This run uses the ASAP7 PDK with modified .lib files. The gates' delay, capacitance and power values were changed, so the results differ from those of the original ASAP7. The other PDK files (.lef, .gds, wire RC) are unchanged.

--- config.mk ---
export PLATFORM = asap7
export DESIGN_NAME = rf_readout
export DESIGN_NICKNAME = d
export VERILOG_FILES = /design/src/rtl/rf_readout_pkg.sv /design/src/rtl/rf_readout.sv
export SDC_FILE = /design/constraint.sdc
export NUM_CORES = 1
export LEC_CHECK = 0
export BC_NLDM_LIB_FILES = /design/modified/asap7sc7p5t_AO_RVT_FF_nldm_211120.lib /design/modified/asap7sc7p5t_INVBUF_RVT_FF_nldm_220122.lib /design/modified/asap7sc7p5t_OA_RVT_FF_nldm_211120.lib /design/modified/asap7sc7p5t_SIMPLE_RVT_FF_nldm_211120.lib /design/modified/asap7sc7p5t_SEQ_RVT_FF_nldm_220123.lib
export BUFFER_PORTS_ARGS = -buffer_cell BUFx2_ASAP7_75t_R
export CELL_PAD_IN_SITES_DETAIL_PLACEMENT = 0
export CELL_PAD_IN_SITES_GLOBAL_PLACEMENT = 1
export CORE_UTILIZATION = 35
export CORNER = BC
export DETAILED_ROUTE_END_ITERATION = 6
export PLACE_DENSITY = 0.75
export REMOVE_ABC_BUFFERS = 1
export SKIP_CTS_REPAIR_TIMING = 1
export SYNTH_ARGS = -nofsm -noshare
export SYNTH_HDL_FRONTEND = slang
export SYNTH_SLANG_ARGS = --single-unit
--- constraint.sdc ---
# times in ps, capacitances in fF
create_clock -name clk -period 280 [get_ports clk]
set_input_delay 14 -clock clk [delete_from_list [all_inputs] [get_ports clk]]
set_output_delay 14 -clock clk [all_outputs]
set_load 2 [all_outputs]
--- src/rtl/rf_readout_pkg.sv ---
// rtl/rf_readout_pkg.sv - shared sizes and state encoding for the register-file readout streamer
package rf_readout_pkg;

    localparam int RF_REG_COUNT    = 16;
    localparam int RF_REG_SIZE     = 32;
    localparam int RF_REG_PTR_SIZE = 4;

    localparam logic [1:0] ST_IDLE   = 2'd0;
    localparam logic [1:0] ST_STREAM = 2'd1;
    localparam logic [1:0] ST_CSUM   = 2'd2;
    localparam logic [1:0] ST_DONE   = 2'd3;

endpackage

--- src/rtl/rf_readout.sv ---
// rtl/rf_readout.sv - register-file readout streamer; RF_READOUT_CSUM_EN appends an XOR checksum word
module rf_readout
    import rf_readout_pkg::*;
#(
    parameter int REG_COUNT    = RF_REG_COUNT,
    parameter int REG_SIZE     = RF_REG_SIZE,
    parameter int REG_PTR_SIZE = RF_REG_PTR_SIZE
) (
    input  logic                    clk,
    input  logic                    reset_n,
    input  logic                    start,
    input  logic                    abort,
    output logic                    busy,
    output logic                    done,
    output logic                    rf_hold,
    output logic [REG_PTR_SIZE-1:0] rd_ptr,
    input  logic [REG_SIZE-1:0]     rd_data,
    output logic                    out_valid,
    input  logic                    out_ready,
    output logic [REG_SIZE-1:0]     out_data,
    output logic [REG_PTR_SIZE-1:0] out_idx,
    output logic                    out_last,
    output logic                    out_is_csum
);

    localparam logic [REG_PTR_SIZE-1:0] LAST_PTR = REG_PTR_SIZE'(REG_COUNT - 1);

    logic [1:0] state;
    logic       loaded_all;
    logic       fire;
    logic       load;

`ifdef RF_READOUT_CSUM_EN
    logic [REG_SIZE-1:0] csum;
    logic                is_csum_q;
`endif

    // Handshake and load qualifiers; a load refills the holding register as the old word leaves
    always_comb begin
        fire = out_valid & out_ready;
        load = (state == ST_STREAM) & (~out_valid | fire) & ~loaded_all;
    end

    // Status outputs decoded from state; write-back is frozen only while words are being produced
    always_comb begin
        busy    = (state != ST_IDLE);
        done    = (state == ST_DONE);
        rf_hold = (state == ST_STREAM) | (state == ST_CSUM);
`ifdef RF_READOUT_CSUM_EN
        out_is_csum = is_csum_q;
        out_last    = out_valid & is_csum_q;
`else
        out_is_csum = 1'b0;
        out_last    = out_valid & (out_idx == LAST_PTR) & loaded_all;
`endif
    end

    // Sequencer, read pointer and output holding register; abort wins over any fire
    always_ff @(posedge clk) begin
        if (!reset_n) begin
            state      <= ST_IDLE;
            rd_ptr     <= '0;
            loaded_all <= 1'b0;
            out_valid  <= 1'b0;
            out_data   <= '0;
            out_idx    <= '0;
`ifdef RF_READOUT_CSUM_EN
            csum       <= '0;
            is_csum_q  <= 1'b0;
`endif
        end else if (state != ST_IDLE && abort) begin
            state     <= ST_IDLE;
            out_valid <= 1'b0;
`ifdef RF_READOUT_CSUM_EN
            is_csum_q <= 1'b0;
`endif
        end else begin
            case (state)
                ST_IDLE: begin
                    if (start) begin
                        state      <= ST_STREAM;
                        rd_ptr     <= '0;
                        loaded_all <= 1'b0;
                        out_valid  <= 1'b0;
`ifdef RF_READOUT_CSUM_EN
                        csum       <= '0;
`endif
                    end
                end
                ST_STREAM: begin
                    if (load) begin
                        out_data  <= rd_data;
                        out_idx   <= rd_ptr;
                        out_valid <= 1'b1;
`ifdef RF_READOUT_CSUM_EN
                        csum      <= csum ^ rd_data;
`endif
                        if (rd_ptr == LAST_PTR) begin
                            loaded_all <= 1'b1;
                        end else begin
                            rd_ptr <= rd_ptr + 1'b1;
                        end
                    end else if (fire && loaded_all) begin
`ifdef RF_READOUT_CSUM_EN
                        state     <= ST_CSUM;
                        out_data  <= csum;
                        out_idx   <= '0;
                        is_csum_q <= 1'b1;
                        out_valid <= 1'b1;
`else
                        state     <= ST_DONE;
                        out_valid <= 1'b0;
`endif
                    end
                end
`ifdef RF_READOUT_CSUM_EN
                ST_CSUM: begin
                    if (fire) begin
                        state     <= ST_DONE;
                        out_valid <= 1'b0;
                        is_csum_q <= 1'b0;
                    end
                end
`endif
                ST_DONE: begin
                    state <= ST_IDLE;
                end
                default: begin
                    state <= ST_IDLE;
                end
            endcase
        end
    end

endmodule

--- asap7_excerpts/config.mk ---
# From asap7/config.mk (excerpt)
# A value set with ?= is a default, which the design's own settings replace.
export DONT_USE_CELLS          = *x1p*_ASAP7* *xp*_ASAP7*
export DONT_USE_CELLS          += SDF* ICG*
export MIN_ROUTING_LAYER       ?= M2
export MIN_CLK_ROUTING_LAYER   ?= M4
export MAX_ROUTING_LAYER       ?= M7
--- asap7_excerpts/tech.lef ---
# From asap7/lef/asap7_tech_1x_201209.lef (excerpt)
LAYER M2
  TYPE ROUTING ;
  DIRECTION HORIZONTAL ;
  WIDTH 0.018 ;
  PITCH 0.045 0.036 ;
END M2
LAYER M3
  TYPE ROUTING ;
  DIRECTION VERTICAL ;
  PITCH 0.036 ;
  WIDTH 0.018 ;
END M3
LAYER M4
  TYPE ROUTING ;
  DIRECTION HORIZONTAL ;
  PITCH 0.048 ;
  WIDTH 0.024 ;
END M4
LAYER M5
  TYPE ROUTING ;
  DIRECTION VERTICAL ;
  PITCH 0.048 ;
  WIDTH 0.024 ;
END M5
LAYER M6
  TYPE ROUTING ;
  DIRECTION HORIZONTAL ;
  PITCH 0.064 ;
  WIDTH 0.032 ;
END M6
LAYER M7
  TYPE ROUTING ;
  DIRECTION VERTICAL ;
  PITCH 0.064 ;
  WIDTH 0.032 ;
  TYPE ROUTING ;
  DIRECTION VERTICAL ;
END M7
# From asap7/lef/asap7sc7p5t_28_R_1x_220121a.lef (excerpt)
SITE asap7sc7p5t
  CLASS CORE ;
  SIZE 0.054 BY 0.270 ;
END asap7sc7p5t
--- asap7_excerpts/setRC.tcl ---
# From asap7/setRC.tcl (excerpt)
# kohm/um and fF/um, for estimates until the routed wires are extracted.
set_layer_rc -layer M2 -resistance 4.62311E-02 -capacitance 1.84542E-01
set_layer_rc -layer M3 -resistance 3.63251E-02 -capacitance 1.53955E-01
set_layer_rc -layer M4 -resistance 2.03083E-02 -capacitance 1.89434E-01
set_layer_rc -layer M5 -resistance 1.93005E-02 -capacitance 1.71593E-01
set_layer_rc -layer M6 -resistance 1.18619E-02 -capacitance 1.76146E-01
set_layer_rc -layer M7 -resistance 1.25311E-02 -capacitance 1.47030E-01
set_wire_rc -signal -resistance 3.23151E-02 -capacitance 1.73323E-01
set_wire_rc -clock -resistance 5.13971E-02 -capacitance 1.44549E-01
--- asap7_excerpts/modified/cells.lib ---
/* modified .lib (not the original values) */
/* An excerpt, not the whole library; the values are the modified ones that the flow read. It holds,
   for a selection of cell families, the type with the most total area after synthesis of run 1. It
   also covers part of the worst setup path after layout of run 1. Some of that path's arcs have
   their delay table, with only the index points near the path's slews and loads. Where several
   tables fit an arc's edges, the slowest sets its delay; tables that set no delay on this path are
   left out. Further tables are examples, with their first few index points only. Units and nominal
   conditions, the same in each file, are given once. Other cells, attributes and tables are
   omitted. */
/* /design/modified/asap7sc7p5t_AO_RVT_FF_nldm_211120.lib (modified) */
library (asap7sc7p5t_AO_RVT_FF_nldm_211120) {
  delay_model : table_lookup;
  capacitive_load_unit (1,ff);
  leakage_power_unit : "1pW";
  time_unit : "1ps";
  voltage_unit : "1V";
  nom_voltage : 0.77;
  lu_table_template (delay_template_7x7_x1) {
    variable_1 : input_net_transition;
    variable_2 : total_output_net_capacitance;
  }
  cell (AO21x1_ASAP7_75t_R) {
    area : 0.08748;
    leakage_power () {
      value : 37.7269;
    }
    pin (Y) {
      direction : output;
      function : "(A1 * A2) + (B)";
      max_capacitance : 46.08;
      timing () {
        related_pin : "A1";
        timing_sense : positive_unate;
        timing_type : combinational;
        cell_rise (delay_template_7x7_x1) {
          index_1 ("5, 10, 20");
          index_2 ("0.72, 1.44, 2.88");
          values ( \
            "16.8585, 19.9686, 25.5391", \
            "18.0589, 21.174, 26.7372", \
            "20.0464, 23.2185, 28.8408" \
          );
        }
      }
    }
    pin (A1) {
      direction : input;
      capacitance : 0.595208;
    }
    pin (A2) {
      direction : input;
      capacitance : 0.608806;
    }
    pin (B) {
      direction : input;
      capacitance : 0.609084;
    }
  }
}
/* /design/modified/asap7sc7p5t_INVBUF_RVT_FF_nldm_220122.lib (modified) */
library (asap7sc7p5t_INVBUF_RVT_FF_nldm_211120) {
  lu_table_template (delay_template_7x7_x1) {
    variable_1 : input_net_transition;
    variable_2 : total_output_net_capacitance;
  }
  cell (BUFx12f_ASAP7_75t_R) {
    area : 0.26244;
    pin (Y) {
      direction : output;
      function : "A";
      max_capacitance : 368.64;
      timing () {
        related_pin : "A";
        timing_sense : positive_unate;
        timing_type : combinational;
        cell_fall (delay_template_7x7_x1) {
          index_1 ("20, 40, 80");
          index_2 ("23.04, 46.08, 92.16");
          values ( \
            "40.1397, 49.8011, 68.0563", \
            "48.5985, 58.4282, 76.8212", \
            "60.5384, 70.6638, 89.1578" \
          );
        }
      }
    }
    pin (A) {
      direction : input;
      capacitance : 2.15945;
    }
  }
  cell (BUFx2_ASAP7_75t_R) {
    area : 0.0729;
    leakage_power () {
      value : 33.9217;
    }
    pin (Y) {
      direction : output;
      function : "A";
      max_capacitance : 92.16;
    }
    pin (A) {
      direction : input;
      capacitance : 0.478945;
    }
  }
  cell (INVx1_ASAP7_75t_R) {
    area : 0.04374;
    leakage_power () {
      value : 17.2866;
    }
    pin (Y) {
      direction : output;
      function : "!A";
      max_capacitance : 46.08;
      timing () {
        related_pin : "A";
        timing_sense : negative_unate;
        timing_type : combinational;
        cell_rise (delay_template_7x7_x1) {
          index_1 ("5, 10");
          index_2 ("0.72, 1.44, 2.88");
          values ( \
            "5.25102, 7.24765, 11.1574", \
            "6.74533, 8.94786, 12.84" \
          );
        }
      }
    }
    pin (A) {
      direction : input;
      capacitance : 0.670042;
    }
  }
}
/* /design/modified/asap7sc7p5t_OA_RVT_FF_nldm_211120.lib (modified) */
library (asap7sc7p5t_OA_RVT_FF_nldm_211120) {
  lu_table_template (delay_template_7x7_x1) {
    variable_1 : input_net_transition;
    variable_2 : total_output_net_capacitance;
  }
  power_lut_template (power_template_7x7_x1) {
    variable_1 : input_transition_time;
    variable_2 : total_output_net_capacitance;
  }
  cell (OA211x2_ASAP7_75t_R) {
    area : 0.11664;
    leakage_power () {
      value : 41.7506;
    }
    pin (Y) {
      direction : output;
      function : "(A1 * B * C) + (A2 * B * C)";
      max_capacitance : 92.16;
      timing () {
        related_pin : "B";
        timing_sense : positive_unate;
        timing_type : combinational;
        when : "(A1 * !A2 * C)";
        cell_rise (delay_template_7x7_x1) {
          index_1 ("20, 40");
          index_2 ("1.44, 2.88");
          values ( \
            "36.7923, 41.3608", \
            "42.104, 46.7115" \
          );
        }
      }
      internal_power () {
        related_pin : "C";
        when : "(!A1 * A2 * B)";
        rise_power (power_template_7x7_x1) {
          index_1 ("5, 10");
          index_2 ("1.44, 2.88, 5.76");
          values ( \
            "0.379737, 0.389665, 0.404944", \
            "0.376216, 0.385807, 0.401218" \
          );
        }
      }
    }
    pin (A1) {
      direction : input;
      capacitance : 0.411286;
    }
    pin (A2) {
      direction : input;
      capacitance : 0.433518;
    }
    pin (B) {
      direction : input;
      capacitance : 0.332133;
    }
    pin (C) {
      direction : input;
      capacitance : 0.339918;
    }
  }
}
/* /design/modified/asap7sc7p5t_SIMPLE_RVT_FF_nldm_211120.lib (modified) */
library (asap7sc7p5t_SIMPLE_RVT_FF_nldm_250407) {
  lu_table_template (delay_template_7x7) {
    variable_1 : input_net_transition;
    variable_2 : total_output_net_capacitance;
  }
  power_lut_template (power_template_7x7) {
    variable_1 : input_transition_time;
    variable_2 : total_output_net_capacitance;
  }
  cell (AND2x2_ASAP7_75t_R) {
    area : 0.08748;
    cell_leakage_power : 70.3699;
    leakage_power () {
      value : 70.3699;
    }
    pin (Y) {
      direction : output;
      function : "(A * B)";
      max_capacitance : 92.16;
      timing () {
        related_pin : "A";
        timing_sense : positive_unate;
        timing_type : combinational;
        cell_rise (delay_template_7x7) {
          index_1 ("5, 10");
          index_2 ("1.44, 2.88, 5.76");
          values ( \
            "25.6547, 30.0475, 37.6252", \
            "27.367, 31.7557, 39.3234" \
          );
        }
      }
    }
    pin (A) {
      direction : input;
      capacitance : 0.520285;
    }
    pin (B) {
      direction : input;
      capacitance : 0.53085;
    }
  }
  cell (NAND2x1_ASAP7_75t_R) {
    area : 0.08748;
    cell_leakage_power : 34.3207;
    leakage_power () {
      value : 34.3207;
    }
    pin (Y) {
      direction : output;
      function : "(!A) + (!B)";
      max_capacitance : 46.08;
      timing () {
        related_pin : "B";
        timing_sense : negative_unate;
        timing_type : combinational;
        cell_rise (delay_template_7x7) {
          index_1 ("40, 80, 160");
          index_2 ("0.72, 1.44");
          values ( \
            "25.3264, 32.281", \
            "34.6742, 43.8315", \
            "49.1201, 60.9016" \
          );
        }
      }
      internal_power () {
        related_pin : "B";
        rise_power (power_template_7x7) {
          index_1 ("5, 10");
          index_2 ("0.72, 1.44, 2.88");
          values ( \
            "0.398848, 0.436069, 0.470127", \
            "0.363773, 0.396066, 0.433629" \
          );
        }
      }
    }
    pin (A) {
      direction : input;
      capacitance : 0.863184;
    }
    pin (B) {
      direction : input;
      capacitance : 0.86444;
    }
  }
  cell (NOR2x1_ASAP7_75t_R) {
    area : 0.08748;
    cell_leakage_power : 34.4047;
    leakage_power () {
      value : 34.4047;
    }
    pin (Y) {
      direction : output;
      function : "(!A * !B)";
      max_capacitance : 46.08;
    }
    pin (A) {
      direction : input;
      capacitance : 0.849763;
    }
    pin (B) {
      direction : input;
      capacitance : 0.861268;
    }
  }
  cell (NOR2x2_ASAP7_75t_R) {
    area : 0.1458;
    pin (Y) {
      direction : output;
      function : "(!A * !B)";
      max_capacitance : 92.16;
      timing () {
        related_pin : "A";
        timing_sense : negative_unate;
        timing_type : combinational;
        cell_fall (delay_template_7x7) {
          index_1 ("20, 40, 80");
          index_2 ("1.44, 2.88, 5.76");
          values ( \
            "13.9303, 16.926, 21.9543", \
            "17.9108, 21.8511, 28.3754", \
            "23.3176, 28.4072, 36.9924" \
          );
        }
      }
    }
    pin (A) {
      direction : input;
      capacitance : 1.64448;
    }
    pin (B) {
      direction : input;
      capacitance : 1.73673;
    }
  }
  cell (OR5x1_ASAP7_75t_R) {
    area : 0.11664;
    cell_leakage_power : 34.486;
    leakage_power () {
      value : 34.486;
    }
    pin (Y) {
      direction : output;
      function : "(A) + (B) + (C) + (D) + (E)";
      max_capacitance : 46.08;
    }
    pin (A) {
      direction : input;
      capacitance : 0.516279;
    }
    pin (B) {
      direction : input;
      capacitance : 0.475455;
    }
    pin (C) {
      direction : input;
      capacitance : 0.473631;
    }
    pin (D) {
      direction : input;
      capacitance : 0.474001;
    }
    pin (E) {
      direction : input;
      capacitance : 0.511101;
    }
  }
  cell (OR5x2_ASAP7_75t_R) {
    area : 0.13122;
    pin (Y) {
      direction : output;
      function : "(A) + (B) + (C) + (D) + (E)";
      max_capacitance : 92.16;
      timing () {
        related_pin : "E";
        timing_sense : positive_unate;
        timing_type : combinational;
        cell_fall (delay_template_7x7) {
          index_1 ("5, 10, 20");
          index_2 ("5.76, 11.52");
          values ( \
            "60.561, 72.2062", \
            "61.6536, 73.3008", \
            "63.4728, 75.1178" \
          );
        }
      }
    }
    pin (A) {
      direction : input;
      capacitance : 0.516209;
    }
    pin (B) {
      direction : input;
      capacitance : 0.475514;
    }
    pin (C) {
      direction : input;
      capacitance : 0.473704;
    }
    pin (D) {
      direction : input;
      capacitance : 0.473591;
    }
    pin (E) {
      direction : input;
      capacitance : 0.511787;
    }
  }
  cell (TIELOx1_ASAP7_75t_R) {
    area : 0.04374;
    cell_leakage_power : 0.741239;
    leakage_power () {
      value : 0.741239;
    }
    pin (L) {
      direction : output;
      function : "0";
    }
  }
  cell (XOR2x2_ASAP7_75t_R) {
    area : 0.16038;
    cell_leakage_power : 91.4776;
    leakage_power () {
      value : 91.4776;
    }
    pin (Y) {
      direction : output;
      function : "(A * !B) + (!A * B)";
      max_capacitance : 92.16;
      timing () {
        related_pin : "A";
        timing_sense : non_unate;
        timing_type : combinational;
        cell_rise (delay_template_7x7) {
          index_1 ("5, 10, 20");
          index_2 ("1.44, 2.88");
          values ( \
            "33.5634, 37.3197", \
            "35.6954, 39.4577", \
            "39.4032, 43.1687" \
          );
        }
      }
    }
    pin (A) {
      direction : input;
      capacitance : 0.677162;
    }
    pin (B) {
      direction : input;
      capacitance : 0.735583;
    }
  }
}
/* /design/modified/asap7sc7p5t_SEQ_RVT_FF_nldm_220123.lib (modified) */
library (asap7sc7p5t_SEQ_RVT_FF_nldm_220123) {
  lu_table_template (delay_template_7x7) {
    variable_1 : input_net_transition;
    variable_2 : total_output_net_capacitance;
  }
  power_lut_template (passive_power_template_7x1) {
    variable_1 : input_transition_time;
  }
  cell (DFFHQNx1_ASAP7_75t_R) {
    area : 0.2916;
    leakage_power () {
      value : 73.842;
    }
    pin (QN) {
      direction : output;
      function : "IQN";
      max_capacitance : 46.08;
      timing () {
        related_pin : "CLK";
        timing_sense : non_unate;
        timing_type : rising_edge;
        cell_rise (delay_template_7x7) {
          index_1 ("40, 80, 160");
          index_2 ("1.44, 2.88");
          values ( \
            "50.7787, 56.9302", \
            "56.2295, 62.3822", \
            "63.3018, 69.4571" \
          );
        }
      }
    }
    pin (CLK) {
      direction : input;
      capacitance : 0.412388;
      internal_power () {
        when : "(!D * !QN)";
        fall_power (passive_power_template_7x1) {
          index_1 ("5, 10, 20");
          values ( \
            "1.27009, 1.25984, 1.25072" \
          );
        }
      }
    }
    pin (D) {
      direction : input;
      capacitance : 0.490866;
    }
    ff (IQN,IQNN) {
      clocked_on : "CLK";
      next_state : "!D";
    }
  }
}
The following results are with the modified .lib, not the original.
# After elaboration in Yosys (flattened, before gate mapping)
# Cells that the tools add are included.
# totals
register_bits,44
latch_bits,0
ramBits,0
romBits,0
input_bits,37
output_inout_bits,46
wordCells,56
mem_count,0
# classes
n_addsub,1
n_mul,0
n_div,0
order_cmp,0
n_eq_ne,12
shift,0
n_mux,15
bitwise,11
n_reduce_logical,11
# ops
op,n
4-bit 2-to-1 mux,3
5-bit AND reduction,2
3-bit AND reduction,3
"4-bit equality test, second input constant",2
"2-bit != test, second input constant",4
4-bit case mux with 2 select lines,1
2-bit 2-to-1 mux,3
1-bit bitwise AND,5
1-bit 2-to-1 mux,5
"4-bit by 1-bit adder with 4-bit output, second input constant",1
"2-bit equality test, second input constant",2
"2-bit by 1-bit != test with 1-bit output, second input constant",2
1-bit NOT,4
1-bit case mux with 2 select lines,2
2-bit case mux with 2 select lines,1
2-bit nonzero test,2
"3-bit by 2-bit != test with 1-bit output, second input constant",1
"2-bit by 1-bit equality test with 1-bit output, second input constant",1
1-bit logical AND,2
2-bit logical NOT,1
1-bit bitwise OR,2
2-bit OR reduction,1

# Depth between registers and ports, before layout
# Gate-level depths: netlist of run 1.
# logic_depth
ltp_word,6
depth_mapped,8
ltp_nobuf,4

# Worst setup path before layout of run 1
# OpenSTA, ideal clock, no wires.
# synth_timing
kind,register to register
from,register out_valid
to,register out_data[12]
t_arrival_ps,273.7
setup_slack_ps,-3.3
path_stages_with_launch,8
path_buffers,4
period_less_slack_ps,283.3
path_cell_list,DFFHQNx1 -> NOR2x2 -> OR5x1 -> BUFx6f -> BUFx12f -> BUFx12f -> OA211x2 -> BUFx6f
# synth_via
elab_chain_cells,5
# synth_rtl
item,line_no,text
"start, declared",rf_readout.sv:18,"output logic out_valid,"
"start signal, assigned",rf_readout.sv:64,out_valid <= 1'b0;
"start signal, assigned",rf_readout.sv:73,out_valid <= 1'b0;
"start signal, assigned",rf_readout.sv:84,out_valid <= 1'b0;
1-bit bitwise AND or 1-bit NOT (tied branches),"rf_readout.sv:40, rf_readout.sv:41",
1-bit bitwise OR *,rf_readout.sv:41,load = (state == ST_STREAM) & (~out_valid | fire) & ~loaded_all;
1-bit bitwise AND * (2 in series),rf_readout.sv:41,
3-bit AND reduction (no source line) *,n/a,
"end signal, assigned",rf_readout.sv:92,out_data <= rd_data;
"end, declared",rf_readout.sv:20,"output logic [REG_SIZE-1:0] out_data,"
# Every way passes the cells marked *; elsewhere a longest branch is shown, timed or not.
# A chain may end at the register's enable or synchronous reset.

# Final worst setup path of run 1
# layout_timing
from,register out_valid
to,register out_data[6]
# The elaborated chain is that of the path after synthesis.

# Use of the excerpt's cells after synthesis of run 1
# synth_cell_usage
cell,n,area_um2
DFFHQNx1,44,12.830
OA211x2,40,4.666
NAND2x1,38,3.324
BUFx2,40,2.916
INVx1,48,2.100
BUFx12f,2,0.525
AO21x1,5,0.437
OR5x1,2,0.233
AND2x2,2,0.175
NOR2x1,2,0.175
XOR2x2,1,0.160
NOR2x2,1,0.146
TIELOx1,1,0.044
types not in the excerpt (15),30,3.732
total,256,31.464

# Worst setup path after layout of run 1, arc by arc
# Extracted parasitics: loads include the wires, and delays are computed at the effective capacitance, not at the whole load.
# layout_path_start
kind,register to register
launch_clock_arrival_ps,72.0
# layout_path_arcs
cell,pins,edge_in_out,wire_delay_in_ps,input_slew_ps,output_load_fF,cell_delay_ps,out_arrival_ps
DFFHQNx1,CLK->QN,rise->rise,0.0,44.8,2.81,57.2,129.2
NOR2x2,A->Y,rise->fall,0.2,29.0,1.78,16.5,145.9
OR5x2,E->Y,fall->fall,0.1,17.4,10.88,71.9,217.9
BUFx12f,A->Y,fall->fall,2.5,53.0,23.41,49.7,270.1
NAND2x1,B->Y,fall->rise,8.4,41.0,0.62,24.5,303.0
OA211x2,B->Y,rise->rise,0.1,26.4,0.65,36.0,339.1
# layout_capture
t_arrival_ps,339.1
t_required_ps,339.6
setup_slack_ps,0.5

The following results are with the modified .lib, not the original.
==> results of run 1 <==
## through the flow
stage / setup TNS, ps / instance area (um2) / utilization, % / worst slack [ps] / total power, W
2_1_floorplan: -4617 / 26.3 / - / -116 / 0.000545
3_3_place_gp: 0 / 35.1 / 40.4 / 20.0 / 0.000569
3_5_place_dp: 0 / 35.1 / 40.4 / 14.0 / 0.000569
4_1_cts: -3.95 / 35.5 / 41.0 / -3.95 / 0.000652
5_1_grt: -12.1 / 40.8 / 47.0 / -5.59 / 0.000685
6_report: 0 / 40.8 / 47.0 / 0.459 / 0.000667
## how the worst min path moves through the flow
stage,endpoint,slack [ps]
finish,loaded_all,4
floorplan,rd_ptr[0],24
global placement,rd_ptr[3],47
CTS,state[1],-27
global route,out_data[22],-0.1
detailed placement,rd_ptr[3],47
## power by group through the flow
stage,combinational (W),sequential [W],clock [W]
floorplan,0.0000766,0.000469,0
global placement,0.000100,0.000469,0
detailed placement,0.000100,0.000469,0
CTS,0.000101,0.000455,0.0000965
global route,0.000127,0.000457,0.000102
finish,0.000121,0.000454,0.0000923
## sequential cells by signal (all words and copies together) (netlist names)
register,count
loaded_all,1
rd_ptr,4
out_idx,4
out_valid,1
state,2
out_data,32
## layer usage
layer	vias to the layer above	track usage [%]
M3	121	9.32
M5	0	2.55
M1	994	-
M2	1189	12.3
M7	-	0
M4	47	2.37
M6	0	0
## worst max-delay path, delay by kind of cell (launching register included)
family	cells	cell delay, ps
AND/OR/NAND/NOR	3	113
AO/OA/AOI/OAI	1	36
buffers and inverters	1	50
flip-flops	1	57
## layout make-up
class / instances / area, um2 / share of cell area, %
Clock buffer: 6 / 0.437 / 1.07
Clock inverter: 1 / 0.0583 / 0.143
Inverter: 49 / 2.16 / 5.29
Multi-Input combinational cell: 107 / 11.3 / 27.6
Sequential cell: 44 / 12.8 / 31.5
Tap cell: 68 / 1.98 / 4.86
Tie cell: 1 / 0.0437 / 0.107
Timing Repair Buffer: 156 / 12.0 / 29.4
## logic make-up after synthesis
group	synth area share, %
xor gates and xnor gates	0.510
DFF	40.8
and+or+nand+nor	14.8
AOI/OAI and AO/OA	20.4
other	0.139
buffers and inverters	23.4
## cells in the final DEF (no fill, tap or decap), types with 2 or more instances in the layout
cell type / instances
AOI21x1: 3
OR3x1: 2
BUFx3: 4
DFFHQNx1: 44
BUFx2: 153
OR4x1: 2
BUFx6f: 2
BUFx12f: 2
AO21x1: 5
NAND2x1: 38
INVx1: 48
INVx2: 2
NOR2x1: 2
AOI211x1: 2
AND2x2: 2
OA211x2: 40
==> impl_metrics.yaml, run 1 <==
clock_tree:
  clkLatencyLatePin_ps: 72
  cts_root_buf: "BUFx2"
  cts.sinks: 44
  cts_max_level: 2
  cts_tree: "built"
  numCtsBuffers: 5
  clkTransAtPathRegs_ps: 45
  cts.path.max_buffers: 2
synthesis:
  synthMostInstantiatedCell: "INVx1"
  yosys_warnings: 1
  postSynthCellCount: 256
  synth_async_sr_flop_share_pct: 0
  syn_area_um2: 31.5
  synth_flop_cell: "DFFHQNx1"
  avgSynthCellArea_um2: 0.123
  ys_ff_latch: 44
  synth_area_leaders: "DFFHQNx1 (41%), OA211x2 (15%), NAND2x1 (11%)"
  yosysUniqueCellTypes: 28
  seq_area_frac_synth_pct: 40.8
  synth_commonest_cells: "INVx1 (48), DFFHQNx1 (44), BUFx2 (40), OA211x2 (40), NAND2x1 (38)"
  synth.top_cell.area_share_pct: 40.8
  yosysTopAreaCell: "DFFHQNx1"
placement:
  hpwl_um: 426
  dp.cells: 358
  gp_congestion: 0.515
  numPortBuffers: 81
sta:
  timing_hold_violations_final: 0
  final_max_slew_viol_count: 0
  rsz0062_at_grt: "yes"
  setup_violations: 0
  post-route-min-period_ps: 280
  clock-skew-final_ps: 5.28
  tightestPinTransition_ps: 146
  hold_slack_ps: 4.12
  slew_headroom_pct: 54.3
  post-route-period-util_pct: 99.8
  fmax_ghz: 3.58
die:
  die_area_um2: 132
  io-pin-count: 83
  initial_utilization_pct: 36.3
  die_w_um: 11.5
  rows: 34
  die_y_um: 11.5
  core_area_um2: 86.8
power:
  clock_power_share_pct: 13.8
  seq_power_share_pct: 68.1
  combPwrFrac_pct: 18.1
  switching_power_w: 0.000115
  power-per-cell-area_mw_per_mm2: 16400
  vdd_ir_drop_max_uv: 3180
  leakagePower_nw: 10.9
  p_int_w: 0.000552
  switching_share_pct: 17.3
run:
  drv_cap: 0
setup_path:
  cp-end-kind: "flip-flop"
  crit_path_max_fanout: 31
  cpMaxStageDelayCell: "OR5x2"
  timing.rr.start: "out_valid"
  startpoint_type: "flip-flop"
  path_class: "flip-flop to flip-flop"
  arrival_ps: 339
  crit_start: "out_valid"
  path_cells: "NOR2x2 > OR5x2 > BUFx12f > NAND2x1 > OA211x2"
  critPathMaxStageDelay_ps: 72
  cp.required_ps: 340
  regToRegEndpoint: "out_data[6]"
  ff2ff_setup_slack_ps: 0.5
  cp-endpoint: "out_data[6]"
  rr_worst_depth: 5
drt:
  highest_layer: "M5"
  drc: 0
  dr_wl_m3_um: 280
  m4WireLength_um: 41
  via_per_inst: 5.44
  wl_per_cell_um: 1.41
  firstDrtPassIters: 2
  ant_nets: 0
  drt_iter0_drc: 61
  wl_m2_um: 252
  drt_wl_total_um: 611
  vias: 2351
hold_path:
  worstHoldPathType: "input pin to flip-flop"
  min_from: "start"
  hold_depth: 4
final_layout:
  antenna_cells: 0
  fin_nets: 401
  area_delta_synth_final_pct: 29.6
  final_cells: 432
  layout-drive-gt1-share_pct: 57.7
  fill_cells: 477
grt:
  grt_max_degree: 45
  grt_pass1_vias: 2019
  globalRouteTotalUtil_pct: 5.37
  grt_pass1_wl_um: 934
  grt_overflow: 0
outcome:
  outcome: "completed"
Note: power is estimated with default switching activity, not from simulation.
==> run 2: changes to the inputs <==
--- a/config.mk
+++ b/config.mk
@@ -12,7 +12,7 @@
 export CORE_UTILIZATION = 35
 export CORNER = BC
 export DETAILED_ROUTE_END_ITERATION = 6
-export PLACE_DENSITY = 0.75
+export PLACE_DENSITY_LB_ADDON = 0.05
 export REMOVE_ABC_BUFFERS = 1
 export SKIP_CTS_REPAIR_TIMING = 1
 export SYNTH_ARGS = -nofsm -noshare
The following results are with the modified .lib, not the original.
==> impl_metrics.yaml, run 2 (synthesized netlist as in run 1, its figures left out) <==
setup_path:
  arrival_ps: 334
  cp-end-kind: "flip-flop"
  ff2ff_setup_slack_ps: 7
  crit_path_max_fanout: 25
  cp.required_ps: 342
  path_class: "flip-flop to flip-flop"
  startpoint_type: "flip-flop"
grt:
  grt_pass1_vias: 2092
  busiest_layer: "M2"
  m3_usage_pct: 9.07
  m4_usage_pct: 2.25
  grtUsagem2_pct: 12.3
  grt_max_degree: 45
  grt_pass1_wl_um: 939
  globalRouteTotalUtil_pct: 5.40
  grt_overflow: 0
placement:
  dp.cells: 357
  hpwl_um: 423
  numPortBuffers: 81
  gp_congestion: 0.509
clock_tree:
  cts.path.max_buffers: 2
  cts_max_level: 2
  clkTransAtPathRegs_ps: 48
  cts.sinks: 44
  numCtsBuffers: 5
  clkLatencyLatePin_ps: 74
  cts_tree: "built"
  cts_root_buf: "BUFx2"
sta:
  finalSetupTns_ps: 0
  setup_violations: 0
  fmax_ghz: 3.67
  tightestPinTransition_ps: 154
  slew_headroom_pct: 51.9
  post-route-min-period_ps: 273
  rsz0062_at_grt: "yes"
  post-route-period-util_pct: 97.4
  timing_hold_violations_final: 0
  final_max_slew_viol_count: 0
  clock-skew-final_ps: 5.94
die:
  die_y_um: 11.5
  io-pin-count: 83
  initial_utilization_pct: 36.3
  die_area_um2: 132
  core_area_um2: 86.8
  die_w_um: 11.5
  rows: 34
drt:
  ant_nets: 0
  drt_iter0_drc: 60
  via_per_inst: 5.48
  drc: 0
  vias: 2390
  drt_wl_total_um: 619
  firstDrtPassIters: 4
  wl_per_cell_um: 1.42
final_layout:
  most-common-layout-cells: "BUFx2 (155), INVx1 (48), DFFHQNx1 (44)"
  largest_reg_flops: 32
  antenna_cells: 0
  layout-drive-gt1-share_pct: 58.2
  fin_nets: 404
  largest-register: "out_data"
  area_delta_synth_final_pct: 29.9
  final_cells: 436
  reg_top3: "out_data: 32 flops, out_idx: 4 flops, rd_ptr: 4 flops"
  layout_commonest_cell: "BUFx2"
hold_path:
  worstHoldPathType: "input pin to flip-flop"
outcome:
  outcome: "completed"
run:
  drv_cap: 0
power:
  power-per-cell-area_mw_per_mm2: 16500
  vdd_ir_drop_max_uv: 3270
  power.total_w: 0.000675
  leakagePower_nw: 10.8
run 2: cell count changes in the layout (fill, tap and decap cells not counted), sizes merged:
cell,before,now
BUF,162,165
INV,50,51
run 2: worst paths after layout:
kind / startpoint / cells after the start / end
min reg2reg: rd_ptr[3] / 1 / rd_ptr[3]
max reg2reg: out_valid / 5 / out_data[17]
max: out_valid / 5 / out_data[17]
min: start / 4 / rd_ptr[3]
run 2: cell type report:
class                      instances  area [um2]
tap                               68        1.98
tie                                1      0.0437
fill                             490        45.9
timing repair buffer             159        12.0
sequential                        44        12.8
multi-input combinational        107        11.3
clock buffer                       6       0.437
clock inverter                     2       0.131
inverter                          49        2.16
run 2: worst max-delay path, cell delays in order, from the launching register on:
cell	delay, ps
DFFHQNx1	57
NOR2x2	16
OR5x2	69
BUFx6f	54
NAND2x1	24
OA211x2	35
run 2: report_power, final:
part / switching [W] / internal [W] / leakage (nW) / total [W]
clock network: 0.0000679 / 0.0000317 / 0.145 / 0.0000996
logic: 0.0000430 / 0.0000774 / 7.17 / 0.000120
registers: 0.00000920 / 0.000446 / 3.52 / 0.000455
run 2: per-stage QoR:
step	utilization, %	worst slack, ps	hold slack (ps)	instance area, um2
floorplan	-	-116	23.9	26.3
global placement	40.3	20.3	47.8	35.0
detailed placement	40.3	18.7	46.9	35.0
CTS	41.0	-1.56	-29.0	35.5
global route	47.1	-4.24	-0.200	40.9
finish	47.1	7.20	2.26	40.9
run 2: routing by layer:
layer	wire, um	up-vias
M3	265	122
M1	-	1001
M6	0	0
M5	48	0
M2	263	1216
M7	0	-
M4	41	51
==> run 3: changes to the inputs <==
--- a/config.mk
+++ b/config.mk
@@ -18,3 +18,4 @@
 export SYNTH_ARGS = -nofsm -noshare
 export SYNTH_HDL_FRONTEND = slang
 export SYNTH_SLANG_ARGS = --single-unit
+export TNS_END_PERCENT = 5
==> constraint.sdc (replaced) <==
# times in ps, capacitances in fF
create_clock -name clk -period 330 [get_ports clk]
set_input_delay 16.5 -clock clk [delete_from_list [all_inputs] [get_ports clk]]
set_output_delay 16.5 -clock clk [all_outputs]
set_load 2 [all_outputs]
The following results are with the modified .lib, not the original.
==> impl_metrics.yaml, run 3 (synthesized netlist as in run 1, its figures left out) <==
final_layout:
  antenna_cells: 0
  layout_commonest_cell: "BUFx2"
  largest-register: "out_data"
  area_delta_synth_final_pct: 22.7
  fin_nets: 376
  reg_top3: "out_data: 32 flops, out_idx: 4 flops, rd_ptr: 4 flops"
  most-common-layout-cells: "BUFx2 (136), INVx1 (48), DFFHQNx1 (44)"
  largest_reg_flops: 32
  layout-drive-gt1-share_pct: 54.7
power:
  vdd_ir_drop_max_uv: 2970
  leakagePower_nw: 9.97
  power-per-cell-area_mw_per_mm2: 14900
sta:
  rsz0062_at_grt: "no"
  final_max_slew_viol_count: 0
  clock-skew-final_ps: 4.58
  post-route-period-util_pct: 89.4
  tightestPinTransition_ps: 148
  finalSetupTns_ps: 0
  fmax_ghz: 3.39
  slew_headroom_pct: 53.8
  timing_hold_violations_final: 0
  setup_slack_ps: 35.0
  setup_violations: 0
  post-route-min-period_ps: 295
grt:
  grt_overflow: 0
  globalRouteTotalUtil_pct: 5.42
  grt_pass1_wl_um: 931
  grt_pass1_vias: 2018
  grt_max_degree: 48
clock_tree:
  cts.sinks: 44
  clkLatencyLatePin_ps: 72
  cts.path.max_buffers: 2
  cts_max_level: 2
  cts_tree: "built"
  numCtsBuffers: 5
  clkTransAtPathRegs_ps: 44
  cts_root_buf: "BUFx2"
drt:
  drt_iter0_drc: 53
  vias: 2248
  wl_per_cell_um: 1.46
  dr_wl_m3_um: 252
  drt_wl_total_um: 596
  m4WireLength_um: 36
  via_per_inst: 5.51
  drc: 0
  firstDrtPassIters: 2
  ant_nets: 0
  wl_m2_um: 263
placement:
  gp_congestion: 0.496
  numPortBuffers: 81
  pre_cts_slack_ps: 47.1
  hpwl_um: 416
setup_path:
  path_cells: "NOR2x2 > OR5x2 > BUFx3 > NAND2x1 > OA211x2"
  cp-end-kind: "flip-flop"
  critPathMaxStageDelay_ps: 65
  cp.required_ps: 390
  cpMaxStageDelayCell: "DFFHQNx1"
  rr_worst_depth: 5
  startpoint_type: "flip-flop"
  path_class: "flip-flop to flip-flop"
  arrival_ps: 355
  ff2ff_setup_slack_ps: 35
  crit_path_max_fanout: 32
  regToRegEndpoint: "out_data[24]"
  timing.rr.start: "out_valid"
die:
  rows: 34
  initial_utilization_pct: 36.3
  die_y_um: 11.5
  core_area_um2: 86.8
  die_w_um: 11.5
  die_area_um2: 132
  io-pin-count: 83
hold_path:
  min_from: "rd_data[19]"
  worstHoldPathType: "input pin to flip-flop"
  hold_depth: 3
  hold-path-endpoint: "out_data[19]"
run:
  drv_cap: 0
outcome:
  outcome: "completed"
==> run 3: changes by cell type in the layout (fill, tap and decap cells not counted), sizes merged <==
| cell | change |
|---|---|
| BUF | -26 |
| INV | -2 |
==> run 3: area by class of cell <==
class | instances | area (um2)
Timing Repair Buffer | 131 | 9.64
Multi-Input combinational cell | 107 | 11.3
Tap cell | 68 | 1.98
Fill cell | 469 | 48.2
Sequential cell | 44 | 12.8
Clock buffer | 8 | 0.685
Tie cell | 1 | 0.0437
Inverter | 49 | 2.16
==> run 3: per-layer routing <==
metal	track usage [%]	part of all wire, %
M2	12.3	44
M3	9.37	42
M4	2.13	6.0
M5	3.02	7.2
M6	0	0
M7	0	0
==> run 3: worst max path at each step <==
stage                     startpoint      endpoint  slack, ps  cells after the start
after CTS                  out_valid  out_data[28]         39                      5
final                      out_valid  out_data[24]         35                      5
after floorplan            out_valid     rd_ptr[2]        -66                      4
after detailed placement   out_valid  out_data[25]         47                      5
after global placement     out_valid  out_data[13]         51                      5
after global routing       out_valid  out_data[30]         25                      5
==> run 3: per-stage QoR <==
stage | cells | util (%) | power (W) | hold WS [ps] | instance area [um2]
2_1_floorplan | 201 | - | 0.000463 | 26.4 | 26.3
3_3_place_gp | 352 | 39.7 | 0.000482 | 47.3 | 34.4
3_5_place_dp | 352 | 39.7 | 0.000482 | 47.0 | 34.4
4_1_cts | 360 | 40.5 | 0.000568 | -25.3 | 35.1
5_1_grt | 408 | 44.5 | 0.000590 | 0.0273 | 38.6
6_report | 408 | 44.5 | 0.000574 | 5.24 | 38.6
==> run 3: critical path: cells and delay by family (launching register included) <==
kind,cells,cell delay [ps]
buffers and inverters,1,61
AND/OR/NAND/NOR,3,106
AO/OA/AOI/OAI,1,39
flip-flops,1,65
==> run 3: power breakdown <==
group | total, W | switching [W] | internal, W | leakage, nW
logic | 0.0000942 | 0.0000337 | 0.0000605 | 6.27
clock network | 0.0000940 | 0.0000531 | 0.0000410 | 0.178
registers | 0.000386 | 0.00000877 | 0.000377 | 3.52
